$ cat src/rtl/doorlock_pkg.sv
// doorlock_pkg
//   Definitions shared by the keypad scanner, the PIN entry buffer and the
//   lock controller: key codes produced by the scanner and the PIN entry
//   state encoding.
//   No ports.
package doorlock_pkg;

  // Key codes 0-9 are the digits themselves.
  localparam logic [3:0] KEY_A    = 4'd10;
  localparam logic [3:0] KEY_B    = 4'd11;
  localparam logic [3:0] KEY_C    = 4'd12;
  localparam logic [3:0] KEY_D    = 4'd13;
  localparam logic [3:0] KEY_STAR = 4'd14;
  localparam logic [3:0] KEY_HASH = 4'd15;

  typedef enum logic [1:0] {
    IDLE,
    COLLECT,
    PRESENT
  } pin_state_t;

  function automatic logic key_is_digit(input logic [3:0] code);
    return code < KEY_A;
  endfunction

  function automatic logic key_is_letter(input logic [3:0] code);
    return (code == KEY_A) || (code == KEY_B) || (code == KEY_C) || (code == KEY_D);
  endfunction

endpackage

$ cat src/rtl/pin_timeout_timer.sv
// pin_timeout_timer
//   Inactivity timer for a partial PIN entry. Counts up while run is high and
//   flags expire during the TIMEOUT_CYCLES-th running cycle after the last
//   clear, so the owner acts on the following clock edge.
// Ports:
//   clk     in   system clock
//   reset   in   asynchronous, active-high reset
//   clear   in   restart the count (an accepted key)
//   run     in   count enable (entry being collected)
//   expire  out  high in the cycle whose closing edge completes the timeout
module pin_timeout_timer #(
  parameter int TIMEOUT_CYCLES = 5000
) (
  input  logic clk,
  input  logic reset,
  input  logic clear,
  input  logic run,
  output logic expire
);

  localparam int TW = $clog2(TIMEOUT_CYCLES + 1);
  localparam logic [TW-1:0] LAST = TW'(TIMEOUT_CYCLES - 1);

  logic [TW-1:0] count;

  assign expire = run && (count == LAST);

  // Count stays at 0 whenever not running, so entering COLLECT always
  // starts from a fresh interval; it also restarts after expiring.
  always_ff @(posedge clk or posedge reset) begin
    if (reset) begin
      count <= '0;
    end else if (clear || !run || expire) begin
      count <= '0;
    end else begin
      count <= count + TW'(1);
    end
  end

endmodule

$ cat src/rtl/pin_entry_buffer.sv
// pin_entry_buffer
//   Assembles a BCD PIN from keypad events and hands it to the lock
//   controller over a valid/ready handshake. Digits shift in (newest in the
//   low nibble), '*' deletes the newest digit, '#' submits, A-D are ignored.
//   A partial entry is discarded after TIMEOUT_CYCLES idle cycles.
// Ports:
//   clk           in   system clock
//   reset         in   asynchronous, active-high reset
//   enable        in   0 clears the buffer and forces IDLE
//   tecla_value   in   key code (0-9, A-D = 10-13, '*' = 14, '#' = 15)
//   tecla_valid   in   level, high while a debounced key is held
//   pin_data      out  BCD PIN, newest digit in [3:0]
//   pin_len       out  number of digits held
//   pin_valid     out  PIN offered to consumer
//   pin_ready     in   consumer accepts PIN
//   entry_active  out  digits held or PIN offered
//   key_beep      out  one-cycle pulse per accepted key
//   timeout       out  one-cycle pulse when a partial entry times out
module pin_entry_buffer
  import doorlock_pkg::*;
#(
  parameter int MAX_DIGITS     = 12,
  parameter int TIMEOUT_CYCLES = 5000
) (
  input  logic                                 clk,
  input  logic                                 reset,
  input  logic                                 enable,
  input  logic [3:0]                           tecla_value,
  input  logic                                 tecla_valid,
  output logic [4*MAX_DIGITS-1:0]              pin_data,
  output logic [$clog2(MAX_DIGITS+1)-1:0]      pin_len,
  output logic                                 pin_valid,
  input  logic                                 pin_ready,
  output logic                                 entry_active,
  output logic                                 key_beep,
  output logic                                 timeout
);

  localparam int DW = 4 * MAX_DIGITS;
  localparam int LW = $clog2(MAX_DIGITS + 1);
  localparam logic [LW-1:0] MAX_LEN = LW'(MAX_DIGITS);

  pin_state_t      state, state_n;
  logic            tecla_valid_q;
  logic            key_ev;
  logic            accept;
  logic            expire;
  logic [DW-1:0]   data_n;
  logic [LW-1:0]   len_n;
  logic            valid_n;
  logic            beep_n;
  logic            timeout_n;

  // Reset value of tecla_valid_q is 1 so a key held through reset is not
  // seen as a new press.
  assign key_ev = tecla_valid && !tecla_valid_q;

  assign entry_active = (pin_len != '0) || pin_valid;

  pin_timeout_timer #(
    .TIMEOUT_CYCLES(TIMEOUT_CYCLES)
  ) u_timer (
    .clk   (clk),
    .reset (reset),
    .clear (accept),
    .run   (state == COLLECT),
    .expire(expire)
  );

  always_ff @(posedge clk or posedge reset) begin
    if (reset) begin
      state         <= IDLE;
      tecla_valid_q <= 1'b1;
      pin_data      <= '0;
      pin_len       <= '0;
      pin_valid     <= 1'b0;
      key_beep      <= 1'b0;
      timeout       <= 1'b0;
    end else begin
      state         <= state_n;
      tecla_valid_q <= tecla_valid;
      pin_data      <= data_n;
      pin_len       <= len_n;
      pin_valid     <= valid_n;
      key_beep      <= beep_n;
      timeout       <= timeout_n;
    end
  end

  always_comb begin
    state_n   = state;
    data_n    = pin_data;
    len_n     = pin_len;
    valid_n   = pin_valid;
    beep_n    = 1'b0;
    timeout_n = 1'b0;
    accept    = 1'b0;

    if (!enable) begin
      state_n = IDLE;
      data_n  = '0;
      len_n   = '0;
      valid_n = 1'b0;
    end else begin
      unique case (state)
        IDLE: begin
          if (key_ev && key_is_digit(tecla_value)) begin
            state_n = COLLECT;
            data_n  = {{(DW-4){1'b0}}, tecla_value};
            len_n   = LW'(1);
            beep_n  = 1'b1;
            accept  = 1'b1;
          end
        end

        COLLECT: begin
          // An accepted key takes priority over a simultaneous expiry.
          // A dropped digit or A-D is not accepted and lets the timer run.
          if (key_ev && key_is_digit(tecla_value) && (pin_len < MAX_LEN)) begin
            data_n = {pin_data[DW-5:0], tecla_value};
            len_n  = pin_len + LW'(1);
            beep_n = 1'b1;
            accept = 1'b1;
          end else if (key_ev && (tecla_value == KEY_STAR) && (pin_len != '0)) begin
            data_n = pin_data >> 4;
            len_n  = pin_len - LW'(1);
            beep_n = 1'b1;
            accept = 1'b1;
            if (pin_len == LW'(1)) begin
              state_n = IDLE;
            end
          end else if (key_ev && (tecla_value == KEY_HASH)) begin
            state_n = PRESENT;
            valid_n = 1'b1;
            beep_n  = 1'b1;
            accept  = 1'b1;
          end else if (expire) begin
            state_n   = IDLE;
            data_n    = '0;
            len_n     = '0;
            timeout_n = 1'b1;
          end
        end

        PRESENT: begin
          if (pin_valid && pin_ready) begin
            state_n = IDLE;
            data_n  = '0;
            len_n   = '0;
            valid_n = 1'b0;
          end
        end

        default: begin
          state_n = IDLE;
          data_n  = '0;
          len_n   = '0;
          valid_n = 1'b0;
        end
      endcase
    end
  end

endmodule

$ cat config.mk
export PLATFORM = asap7
export DESIGN_NAME = pin_entry_buffer
export DESIGN_NICKNAME = d
export VERILOG_FILES = /design/src/rtl/doorlock_pkg.sv /design/src/rtl/pin_timeout_timer.sv /design/src/rtl/pin_entry_buffer.sv
export SDC_FILE = /design/constraint.sdc
export NUM_CORES = 1
export LEC_CHECK = 0
export BUFFER_PORTS_ARGS = -buffer_cell BUFx2_ASAP7_75t_R
export CORE_UTILIZATION = 62
export CORNER = TC
export DETAILED_ROUTE_END_ITERATION = 12
export GPL_TIMING_DRIVEN = 0
export PLACE_DENSITY = 0.95
export RECOVER_POWER = 25
export SYNTH_ARGS = -nofsm -noshare
export SYNTH_HDL_FRONTEND = slang
export SYNTH_SLANG_ARGS = --single-unit
$ cat constraint.sdc
# times in ps, capacitances in fF
create_clock -name clk -period 540 [get_ports clk]
set_input_delay 108 -clock clk [delete_from_list [all_inputs] [get_ports clk]]
set_output_delay 108 -clock clk [all_outputs]
set_load 3 [all_outputs]
======== After elaboration in Yosys (flattened, before gate mapping) ========
Index checks and enable logic that the tools add are counted.
cells by class
  add/subtract/negate cells ............... 3
  magnitude comparators ................... 2
  eq/ne operators ......................... 16
  muxes and demuxes ....................... 44
  reductions and logical operators ........ 18
operators by type and width
  operator                                                            count
  48-bit two-way mux                                                  7
  48-bit case mux with 3 select lines                                 1
  4-bit two-way mux                                                   7
  1-bit two-way mux                                                   16
  2-bit two-way mux                                                   8
  3-bit inequality test, second input constant                        5
  5-bit inequality test, second input constant                        3
  13-bit by 1-bit adder with 13-bit output, second input constant     1
  13-bit == test, second input constant                               1
  13-bit two-way mux                                                  1
  4-bit case mux with 3 select lines                                  1
  5-bit AND reduction                                                 2
  4-bit == test, second input constant                                2
  1-bit logical AND                                                   8
  4-bit less-than comparator, second input constant                   2
  2-bit case mux with 3 select lines                                  1
  4-bit by 1-bit adder with 4-bit output, second input constant       1
  4-bit by 1-bit == test with 1-bit output, second input constant     1
  4-bit inequality test, second input constant                        1
  4-bit AND reduction                                                 1
  4-bit nonzero test                                                  1
  4-bit by 1-bit subtractor with 4-bit output, second input constant  1
  1-bit logical OR                                                    3
  1-bit case mux with 3 select lines                                  1
  6 further kinds                                                     7
storage, ports and cells
  flip-flop bits (word level) ............. 71
  output and inout bits ................... 56
  logic and storage cells ................. 91

======== Longest topological paths before layout ========
Gate-level depths: netlist of run 1.
  word-level depth ........................ 11
  gate-level depth with buffers ........... 9

======== Cells and area by module ========
A second synthesis of run 1 with hierarchy kept.
second synthesis, totals
  cell total of the unflattened synthesis .. 415
  area total of the unflattened synthesis .. 61.178 sq um
by module, submodules not included
  module             times used  cells an instance  area an instance (sq um)
  pin_entry_buffer   1           349                51.351
  pin_timeout_timer  1           66                 9.827

======== Worst setup path before layout of run 1 ========
No wires, ideal clock.
  path type ............................... input to register
  from .................................... input port tecla_value[2]
  to ...................................... register pin_data[0]
  setup time .............................. 18.8 ps
  arrival ................................. 345.8 ps
  required time ........................... 521.2 ps
  setup slack ............................. 175.4 ps
  stages .................................. 8
  path buffers ............................ 3
  path through ............................ AND5x1 OA211x2 BUFx2 OR2x2 OAI21x1 BUFx3 BUFx2 OA21x2
on the way
  cells in the longest elaborated chain, start to end .. 7
ends and longest elaborated chain
  what                                                                                RTL line                text
  start: declaration                                                                  pin_entry_buffer.sv:28  input logic [3:0] tecla_value,
  parallel branches: the longest is 7 deep, another holds 4-bit less-than comparator  -
  end signal: assignment                                                              pin_entry_buffer.sv:82  pin_data <= data_n;
  end: declaration                                                                    pin_entry_buffer.sv:30  output logic [4*MAX_DIGITS-1:0] pin_data,
Several ways; the timed one is not identified.
A chain may end at the register's enable or synchronous reset.

======== Worst setup path in the final report of run 1 ========
  from .................................... register tecla_valid_q
  to ...................................... register pin_data[30]
on the way
  cells in the longest elaborated chain, start to end .. 8
ends and longest elaborated chain
  what                                 RTL line                 text
  start: declaration                   pin_entry_buffer.sv:44   logic tecla_valid_q;
  start signal: assignment             pin_entry_buffer.sv:81   tecla_valid_q <= tecla_valid;
  1-bit logical NOT *                  pin_entry_buffer.sv:56   assign key_ev = tecla_valid && !tecla_valid_q;
  1-bit logical AND *                  pin_entry_buffer.sv:56
  1-bit logical AND (2 in series)      pin_entry_buffer.sv:124  end else if (key_ev && (tecla_value == KEY_STAR) && (pin_len != '0)) begin
  48-bit two-way mux                   pin_entry_buffer.sv:124
  48-bit two-way mux                   pin_entry_buffer.sv:119  if (key_ev && key_is_digit(tecla_value) && (pin_len < MAX_LEN)) begin
  48-bit case mux with 3 select lines  pin_entry_buffer.sv:105  unique case (state)
  48-bit two-way mux                   pin_entry_buffer.sv:99   if (!enable) begin
Mark *: on every way between the ends. The rest lies on a longest branch, timed or not.

==> results.py, run 1 <==
metrics = {
    "clock_tree": {
        "htree_levels": 3,
        "cts_setup_buffers": 0,
        "cts_tree": "built",
        "cts_repair_resize_count": 0,
        "cts_buffers": 9,
        "clock-root-buffer": "BUFx2",
        "cts_buffer_depth": 2,
        "cts_sinks": 71,
        "clk_pin_slew_worst_paths_ps": 34,
        "clk_latency_ps": 68,
        "cts_hold_repair.buffers": 0,
    },
    "timing": {
        "skew_ps": 7.10,
        "fin_crit_sh_pct": 68.7,
        "setup_slack_ps": 169,
        "worst_pin_slew_ps": 172,
        "worst_hold_slack_ps": 42.0,
        "tns_ps": 0,
        "period_needed_ps": 371,
        "fmax_mhz": 2700,
        "setup_viol": 0,
        "slew_headroom_pct": 46.3,
        "slew_violations": 0,
        "rsz0062_at_grt": "false",
        "hold_viol": 0,
    },
    "critical_path": {
        "cp_common_cell": "BUFx2",
        "cp_slowest_cell": "DFFASRHQNx1",
        "crit_type": "reg -> reg",
        "cp_data_required_time_ps": 589,
        "cp-end-kind": "flip-flop",
        "cp_max_fo": 10,
        "cp-start-kind": "flip-flop",
        "cp_data_arrival_time_ps": 420,
        "slowest_delay_ps": 70,
        "crit_chain": "AND5x1 -> OA211x2 -> BUFx2 -> OR2x2 -> OAI21x1 -> BUFx3 -> BUFx2 -> OA21x2",
    },
    "synthesis": {
        "synth_common_cells": "71 x DFFASRHQNx1, 65 x INVx1, 60 x NAND2x1, 50 x AO32x1, 49 x OA21x2",
        "synth_top_cell_area_share_pct": 46.9,
        "syn_inst": 419,
        "synthDistinctLibCells": 29,
        "yosysMostFrequentCell": "DFFASRHQNx1",
        "synth_top_flop_cell": "DFFASRHQNx1",
        "syn_avg_cell_area_um2": 0.137,
        "synthTopCellsByArea": "DFFASRHQNx1 47%, AO32x1 10%, NAND2x1 9.1%",
        "synth_top_area_cell": "DFFASRHQNx1",
        "ys_seq_area_share_pct": 46.9,
        "syn-cell-area_um2": 57.4,
        "ys_ff_latch": 71,
        "ys_warn_count": 1,
        "ys_async_sr_fraction_pct": 100,
    },
    "die": {
        "fp.dieW_um": 11.6,
        "die_h_um": 11.6,
        "die_area_um2": 135,
        "io_pins": 65,
        "core-area_um2": 90.3,
        "rows": 35,
        "initial_utilization_pct": 63.5,
    },
    "drt": {
        "wl_um": 1300,
        "viasPerCell": 7.54,
        "drc": 0,
        "dr.pass1.iters": 4,
        "first_iter_violations": 146,
        "wl_per_cell_um": 2.02,
        "vias": 4835,
        "postRouteAntennaNets": 0,
    },
    "grt": {
        "grt_max_degree": 30,
        "grt_pass1_wl_um": 2100,
        "gr-total-overflow": 0,
        "track_usage_pct": 11.8,
        "grt_pass1_vias": 4309,
    },
    "power_and_ir_drop": {
        "combinationalPowerShare_pct": 51.9,
        "p_clk_share_pct": 13.5,
        "ir_drop_v": 0.00342,
        "p_sw_uw": 302,
        "power_density_mw_per_mm2": 9840,
        "p_int_uw": 374,
        "seqPwrFrac_pct": 34.6,
        "leakage_nw": 46.6,
        "p_sw_share_pct": 44.7,
    },
    "layout": {
        "antenna_cells": 0,
        "post-route-util_pct": 76.1,
        "fillers": 432,
        "finalNetCount": 575,
        "area_delta_synth_final_pct": 19.8,
        "multiInputGateArea_um2": 25.2,
        "drive_gt1_share_pct": 33.3,
        "ff_latch_area_um2": 26.9,
        "fin_cells": 641,
    },
    "run": {
        "drv_cap": 0,
    },
    "place": {
        "dpl_worst_slack_ps": 120,
        "place_congestion": 0.597,
        "dpl.hpwl_um": 977,
        "place_inst": 625,
        "portBuffers": 64,
    },
    "worst_hold_path": {
        "hold_path.class": "in -> reg",
    },
    "run_status": {
        "status": "finished clean",
    },
}
-- cells by family after synthesis --
kind of cell           share of synthesized area [%]
other                                         0.0762
XOR/XNOR                                       0.559
flip-flops                                      46.9
AO/OA/AOI/OAI                                   23.1
AND/OR/NAND/NOR                                 20.2
buffers and inverters                           9.20
-- stage by stage --
stage / total power, mW / cell area [um^2]
final: 0.676 / 68.7
after global routing: 0.697 / 68.7
after CTS: 0.675 / 69.2
after detailed placement: 0.586 / 67.8
after global placement: 0.579 / 67.2
after floorplan: 0.494 / 60.4
-- power by group through the flow --
stage	registers, mW	logic [mW]	clock network, mW
after global placement	0.236	0.342	0
after floorplan	0.234	0.260	0
after global routing	0.237	0.363	0.0968
after CTS	0.234	0.350	0.0913
final	0.234	0.351	0.0915
after detailed placement	0.238	0.348	0
-- cell type report --
cell class / instances / share of cell area, %
sequential: 71 / 39.2
multi-input combinational: 249 / 36.6
timing repair buffer: 66 / 7.00
tie: 71 / 4.52
inverter: 65 / 4.14
buffer: 33 / 3.54
tap: 70 / 2.97
clock buffer: 12 / 1.57
clock inverter: 4 / 0.509
-- cells in the final DEF (no fill, tap or decap), types with 2 or more instances in the layout --
cell type	count
BUFx2	107
DFFASRHQNx1	71
TIEHIx1	71
INVx1	65
NAND2x1	60
AO32x1	50
OA21x2	49
AND3x1	22
OR3x1	12
AND2x2	11
OR2x2	7
AO21x1	7
OAI21x1	4
AND4x1	4
AND5x1	3
OA211x2	3
NOR2x1	2
BUFx3	2
OR4x1	2
AOI21x1	2
OR5x1	2
XOR2x2	2
INVx4	2
BUFx8	2
-- layer usage --
metal / share of wire, % / wire [um] / track usage, %
M7: 0 / 0 / 0
M4: 16 / 203 / 3.64
M5: 3.6 / 47 / 3.31
M2: 30 / 390 / 26.4
M6: 0 / 0 / 0
M3: 51 / 657 / 24.6
-- final timing paths --
path                       depth (start not counted)            end           from  slack (ps)
max                                                8   pin_data[30]  tecla_valid_q         169
min                                                1  tecla_valid_q    tecla_valid          42
max reg2reg                                        8   pin_data[30]  tecla_valid_q         169
min reg2reg                                        2   pin_data[36]   pin_data[36]          68
max in group asynchronous                          3  tecla_valid_q          reset         298
min in group asynchronous                          2   pin_data[21]          reset          74
-- worst max-delay path, delay by kind of cell (launching register included) --
family	cells	cell delay, ps
AO/OA/AOI/OAI	3	104
flip-flops	1	70
buffers and inverters	3	103
AND/OR/NAND/NOR	2	73
-- sequential cells by signal (all words and copies together), names as in the netlist --
register,count
pin_data,48
key_beep,1
state,2
timeout,1
pin_valid,1
u_timer.count,13
pin_len,4
tecla_valid_q,1
Note: power is estimated with default switching activity, not from simulation.
==> run 2, diff against run 1 <==
--- a/config.mk
+++ b/config.mk
@@ -6,11 +6,11 @@
 export NUM_CORES = 1
 export LEC_CHECK = 0
 export BUFFER_PORTS_ARGS = -buffer_cell BUFx2_ASAP7_75t_R
-export CORE_UTILIZATION = 62
+export CORE_UTILIZATION = 52
 export CORNER = TC
 export DETAILED_ROUTE_END_ITERATION = 12
 export GPL_TIMING_DRIVEN = 0
-export PLACE_DENSITY = 0.95
+export PLACE_DENSITY = 0.87
 export RECOVER_POWER = 25
 export SYNTH_ARGS = -nofsm -noshare
 export SYNTH_HDL_FRONTEND = slang
==> constraint.sdc (replaced) <==
# times in ps, capacitances in fF
create_clock -name clk -period 300 [get_ports clk]
set_input_delay 60 -clock clk [delete_from_list [all_inputs] [get_ports clk]]
set_output_delay 60 -clock clk [all_outputs]
set_load 3 [all_outputs]
==> run 2 against run 1 <==
Effect of this change:
- the flow now finishes with violations (negative setup slack)
- largest power group unchanged
- critical path type unchanged
- clock-buffer cell count grew 2
- combinational power increased by 120%
- die area up 16%
==> results.py, run 2 (synthesis gave the netlist of run 1 again) <==
metrics = {
    "timing": {
        "hold_viol": 0,
        "worst_hold_slack_ps": 15.9,
        "setup_slack_ps": -9.21,
        "slew_headroom_pct": 39.0,
        "rsz0062_at_grt": "true",
        "slew_violations": 0,
        "skew_ps": 6.77,
        "fmax_mhz": 3230,
        "fin_crit_sh_pct": 103,
        "worst_pin_slew_ps": 195,
        "period_needed_ps": 309,
        "setup_viol": 48,
    },
    "layout": {
        "largest_reg_flops": 48,
        "drive_gt1_share_pct": 39.5,
        "finalNetCount": 609,
        "fin_cells": 681,
        "top_register": "pin_data",
        "area_delta_synth_final_pct": 31.5,
        "reg.largest.list": "pin_data x48, u_timer.count x13, pin_len x4",
        "fin_area_um2": 75.5,
        "layout_commonest_cell": "BUFx2",
        "mostFrequentLayoutCells": "93 x BUFx2, 71 x DFFASRHQNx1, 71 x TIEHIx1",
        "antenna_cells": 0,
    },
    "power_and_ir_drop": {
        "ir_drop_v": 0.00765,
        "power_density_mw_per_mm2": 18000,
        "leakage_nw": 58.3,
    },
    "clock_tree": {
        "htree_levels": 3,
        "clk_latency_ps": 65,
        "clk_pin_slew_worst_paths_ps": 33,
        "cts_buffers": 9,
        "cts_buffer_depth": 2,
        "cts_sinks": 71,
        "cts_tree": "built",
        "clock-root-buffer": "BUFx2",
    },
    "place": {
        "dpl_cell_area_um2": 68.0,
        "dpl.hpwl_um": 941,
        "place_inst": 629,
        "portBuffers": 64,
        "place_congestion": 0.594,
    },
    "critical_path": {
        "cp-end-kind": "flip-flop",
        "cp_max_fo": 10,
        "cp_data_arrival_time_ps": 357,
        "cp_data_required_time_ps": 348,
        "cp-start-kind": "flip-flop",
        "crit_type": "reg -> reg",
    },
    "grt": {
        "grt_max_degree": 72,
        "grt_pass1_wl_um": 2150,
        "gr-total-overflow": 0,
        "grt_pass1_vias": 4390,
        "track_usage_pct": 10.8,
    },
    "drt": {
        "wl_um": 1390,
        "wl_m3_um": 712,
        "vias": 4914,
        "wl_per_cell_um": 2.05,
        "viasPerCell": 7.22,
        "dr.pass1.iters": 4,
        "drt-m2-wl_um": 444,
        "drc": 0,
        "wl_m4_um": 195,
        "postRouteAntennaNets": 0,
        "first_iter_violations": 147,
    },
    "die": {
        "initial_utilization_pct": 53.4,
        "rows": 38,
        "fp.dieW_um": 12.5,
        "core-area_um2": 107,
        "io_pins": 65,
        "die_area_um2": 156,
        "die_h_um": 12.5,
    },
    "run": {
        "drv_cap": 0,
    },
    "run_status": {
        "status": "finished, violations left",
        "violations": "negative setup slack",
    },
    "worst_hold_path": {
        "hold_path.class": "in -> reg",
    },
}
run 2: cell types whose count changed in the layout (fill, tap and decap cells not counted), moves of 8 or more:
cell and delta:
BUFx3 +30, BUFx2 -14, NAND2x1 -11, NAND2x2 +11, BUFx12f +10, BUFx6f +8
run 2: path summary, 6_finish.rpt:
kind | end | from | slack, ps | depth (start not counted)
max in group asynchronous | pin_len[3] | reset | 90 | 4
min reg2reg | pin_data[19] | pin_data[19] | 68 | 2
min in group asynchronous | u_timer.count[2] | reset | 39 | 2
max reg2reg | pin_data[42] | u_timer.count[2] | -9 | 9
max | pin_data[42] | u_timer.count[2] | -9 | 9
min | tecla_valid_q | tecla_valid | 16 | 2
run 2: repair_timing:
| action | CTS | global route |
|---|---|---|
| cloned | 3 | 1 |
| setup buffers | 25 | 7 |
| hold endpoints to repair | 1 | 0 |
| hold buffers | 1 | 0 |
| resized for setup | 35 | 17 |
| setup endpoints to repair | 65 | 62 |
| pin swaps | 9 | 8 |
run 2: area by class of cell:
| class | instances | area, um^2 |
|---|---|---|
| fill | 509 | 32.0 |
| inverter | 65 | 2.86 |
| multi-input combinational | 249 | 26.1 |
| clock buffer | 14 | 1.22 |
| sequential | 71 | 26.9 |
| timing repair buffer | 102 | 8.63 |
| clock inverter | 2 | 0.175 |
| tie | 71 | 3.11 |
| tap | 76 | 2.22 |
| buffer | 31 | 4.29 |
run 2: stage by stage:
stage	setup TNS, ps	setup WS [ps]	utilization [%]	power (mW)
detailed placement	-1992	-36.5	63.3	1.07
CTS	-16.0	-2.50	68.4	1.31
global placement	-1835	-34.1	63.3	1.06
global route	-579	-13.8	70.2	1.40
finish	-239	-9.21	70.2	1.36
floorplan	-19.4	-19.4	-	0.905
run 2: power breakdown:
group / leakage (nW) / total, mW / internal [mW] / switching [mW]
clock network: 1.50 / 0.162 / 0.0650 / 0.0972
registers: 11.2 / 0.427 / 0.356 / 0.0711
logic: 45.6 / 0.769 / 0.359 / 0.410
total: 58.3 / 1.36 / 0.779 / 0.579
run 2: critical path: stages (launching register included):
cell and delay, ps:
DFFASRHQNx1 67, BUFx3 25, NOR3x1 14, AND5x1 46
AO31x2 27, OAI21x1 17, BUFx6f 31, BUFx12f 26
NAND2x1 12, OA21x2 24
run 2: routing by layer:
metal	vias to the layer above	global-route usage (%)	part of all wire, %
M5	0	3.02	2.9
M4	55	3.83	14
M7	-	0	0
M6	0	0	0
M2	2675	24.1	32
M1	1743	-	-
M3	441	22.0	51
==> run 3, diff against run 2 <==
--- a/config.mk
+++ b/config.mk
@@ -12,6 +12,7 @@
 export GPL_TIMING_DRIVEN = 0
 export PLACE_DENSITY = 0.87
 export RECOVER_POWER = 25
+export SETUP_SLACK_MARGIN = 2.0
 export SYNTH_ARGS = -nofsm -noshare
 export SYNTH_HDL_FRONTEND = slang
 export SYNTH_SLANG_ARGS = --single-unit
==> run 3 against run 2 <==
Effect of this change:
- the run still ends with negative setup slack unresolved
- worst hold slack got worse by 3.0 ps
- cell area up 4.3%
- clock-buffer cell count fell by 1
- setup slack got worse by 10 ps
- largest cell class is now multi-input gates
==> results.py, run 3 (synthesis gave the netlist of run 1 again) <==
metrics = {
    "grt": {
        "track_usage_pct": 11.6,
        "grt_pass1_vias": 4648,
        "grt_pass1_wl_um": 2310,
        "gr-total-overflow": 0,
        "grt_max_degree": 72,
    },
    "critical_path": {
        "cp-start-kind": "flip-flop",
        "cp_data_required_time_ps": 350,
        "critPathLaunch": "u_timer.count[2]",
        "cp-end-kind": "flip-flop",
        "r2r_start": "u_timer.count[2]",
        "crit_type": "reg -> reg",
        "cp_data_arrival_time_ps": 369,
        "reg2reg_to": "pin_data[19]",
        "r2r_setup_slack_ps": -19,
        "r2r_cells": 9,
        "cp_max_fo": 5,
    },
    "timing": {
        "period_needed_ps": 319,
        "fmax_mhz": 3130,
        "rsz0062_at_grt": "true",
        "setup_viol": 53,
        "fin_crit_sh_pct": 106,
        "hold_viol": 0,
        "skew_ps": 7.12,
        "slew_violations": 0,
        "worst_pin_slew_ps": 142,
        "slew_headroom_pct": 55.5,
        "setup_slack_ps": -19.4,
    },
    "layout": {
        "ff_latch_area_um2": 26.9,
        "finalNetCount": 623,
        "top_register": "pin_data",
        "layout_commonest_cell": "BUFx2",
        "reg.largest.list": "pin_data x48, u_timer.count x13, pin_len x4",
        "post-route-util_pct": 73.2,
        "fin_cells": 695,
        "largest_reg_flops": 48,
        "mostFrequentLayoutCells": "81 x BUFx2, 71 x DFFASRHQNx1, 71 x TIEHIx1",
        "drive_gt1_share_pct": 44.4,
        "antenna_cells": 0,
        "area_delta_synth_final_pct": 37.1,
        "fillers": 443,
        "multiInputGateArea_um2": 27.2,
    },
    "worst_hold_path": {
        "worstHoldStart": "tecla_valid",
        "hold_end": "tecla_valid_q",
        "worstHoldPathCells": 2,
        "hold_path.class": "in -> reg",
    },
    "run_status": {
        "status": "finished, violations left",
        "violations": "negative setup slack",
    },
    "drt": {
        "dr.pass1.iters": 4,
        "wl_per_cell_um": 2.20,
        "postRouteAntennaNets": 0,
        "drt-m2-wl_um": 451,
        "viasPerCell": 7.33,
        "wl_um": 1530,
        "vias": 5094,
        "wl_m4_um": 225,
        "first_iter_violations": 204,
        "wl_m3_um": 795,
        "drc": 0,
    },
    "clock_tree": {
        "cts_buffer_depth": 2,
        "cts_tree": "built",
        "clk_latency_ps": 66,
        "cts_sinks": 71,
        "clock-root-buffer": "BUFx2",
        "cts_buffers": 9,
        "htree_levels": 3,
        "clk_pin_slew_worst_paths_ps": 35,
    },
    "die": {
        "fp.dieW_um": 12.5,
        "io_pins": 65,
        "die_area_um2": 156,
        "die_h_um": 12.5,
        "rows": 38,
        "initial_utilization_pct": 53.4,
        "core-area_um2": 107,
    },
    "power_and_ir_drop": {
        "power_density_mw_per_mm2": 18700,
        "ir_drop_v": 0.00896,
        "leakage_nw": 63.3,
    },
    "place": {
        "place_inst": 629,
        "portBuffers": 64,
        "dpl.hpwl_um": 944,
        "dpl_worst_slack_ps": -62.8,
        "place_congestion": 0.566,
    },
    "run": {
        "drv_cap": 0,
    },
}
-- run 3: cell types whose count changed in the layout (fill, tap and decap cells not counted), moves of 3 or more --
| cell | delta |
|---|---|
| INVx3 | +5 |
| BUFx10 | +4 |
| BUFx6f | +12 |
| BUFx3 | +10 |
| BUFx12f | -3 |
| NAND2x1 | -19 |
| BUFx2 | -12 |
| NAND2x2 | +19 |
| INVx1 | -3 |
| BUFx4f | +5 |
-- run 3: what timing repair did --
item | 4_1_cts | 5_1_grt
endpoints found under the hold margin | 1 | 11
hold buffers | 1 | 1
pin swaps | 35 | 13
gates cloned | 4 | 3
setup buffers | 37 | 12
endpoints found under the setup margin | 66 | 67
resized for setup | 60 | 52
-- run 3: how the worst max path moves through the flow --
stage / cells past startpoint / to / slack, ps
after floorplan: 7 / u_timer.count[12] / -19
after global placement: 9 / pin_data[41] / -59
after detailed placement: 9 / pin_data[41] / -63
after CTS: 6 / entry_active / -15
after global routing: 6 / entry_active / -29
final: 9 / pin_data[19] / -19
-- run 3: where the power goes --
part,switching (mW),internal [mW]
Clock,0.103,0.0899
Sequential,0.0833,0.356
Combinational,0.442,0.396
Total,0.628,0.841
-- run 3: layout make-up --
cell class	count	area share, %
clock inverters	3	0.296
tie cells	71	3.95
repair buffers	120	14.6
multi-input cells	249	34.6
well taps	76	2.82
plain buffers	27	3.97
flip-flops and latches	71	34.2
inverters	65	3.74
clock buffers	13	1.87
-- run 3: worst max-delay path, cell delays in order, from the launching register on --
cell         delay [ps]
DFFASRHQNx1          68
BUFx3                26
NOR3x1               14
AND5x1               45
AO31x2               26
OAI21x1              25
BUFx3                35
BUFx6f               26
NAND2x2              12
OA21x2               23
-- run 3: routing by layer --
metal	GRT usage (%)	part of all wire, %	vias to the layer above
M1	-	-	1771
M7	0	0	-
M3	24.1	52	546
M2	25.8	30	2717
M4	3.49	15	60
M5	3.50	3.6	0
M6	0	0	0
-- run 3: metrics by stage --
| stage | power, mW | setup TNS (ps) | hold slack (ps) | cell area [um^2] |
|---|---|---|---|---|
| final | 1.47 | -778 | 12.9 | 78.7 |
| after global routing | 1.51 | -955 | 6.48 | 78.7 |
| after CTS | 1.37 | -390 | 11.1 | 75.4 |
| after detailed placement | 1.07 | -2735 | 70.1 | 68.2 |
| after global placement | 1.06 | -2572 | 69.8 | 68.2 |
| after floorplan | 0.908 | -466 | 49.6 | 61.3 |
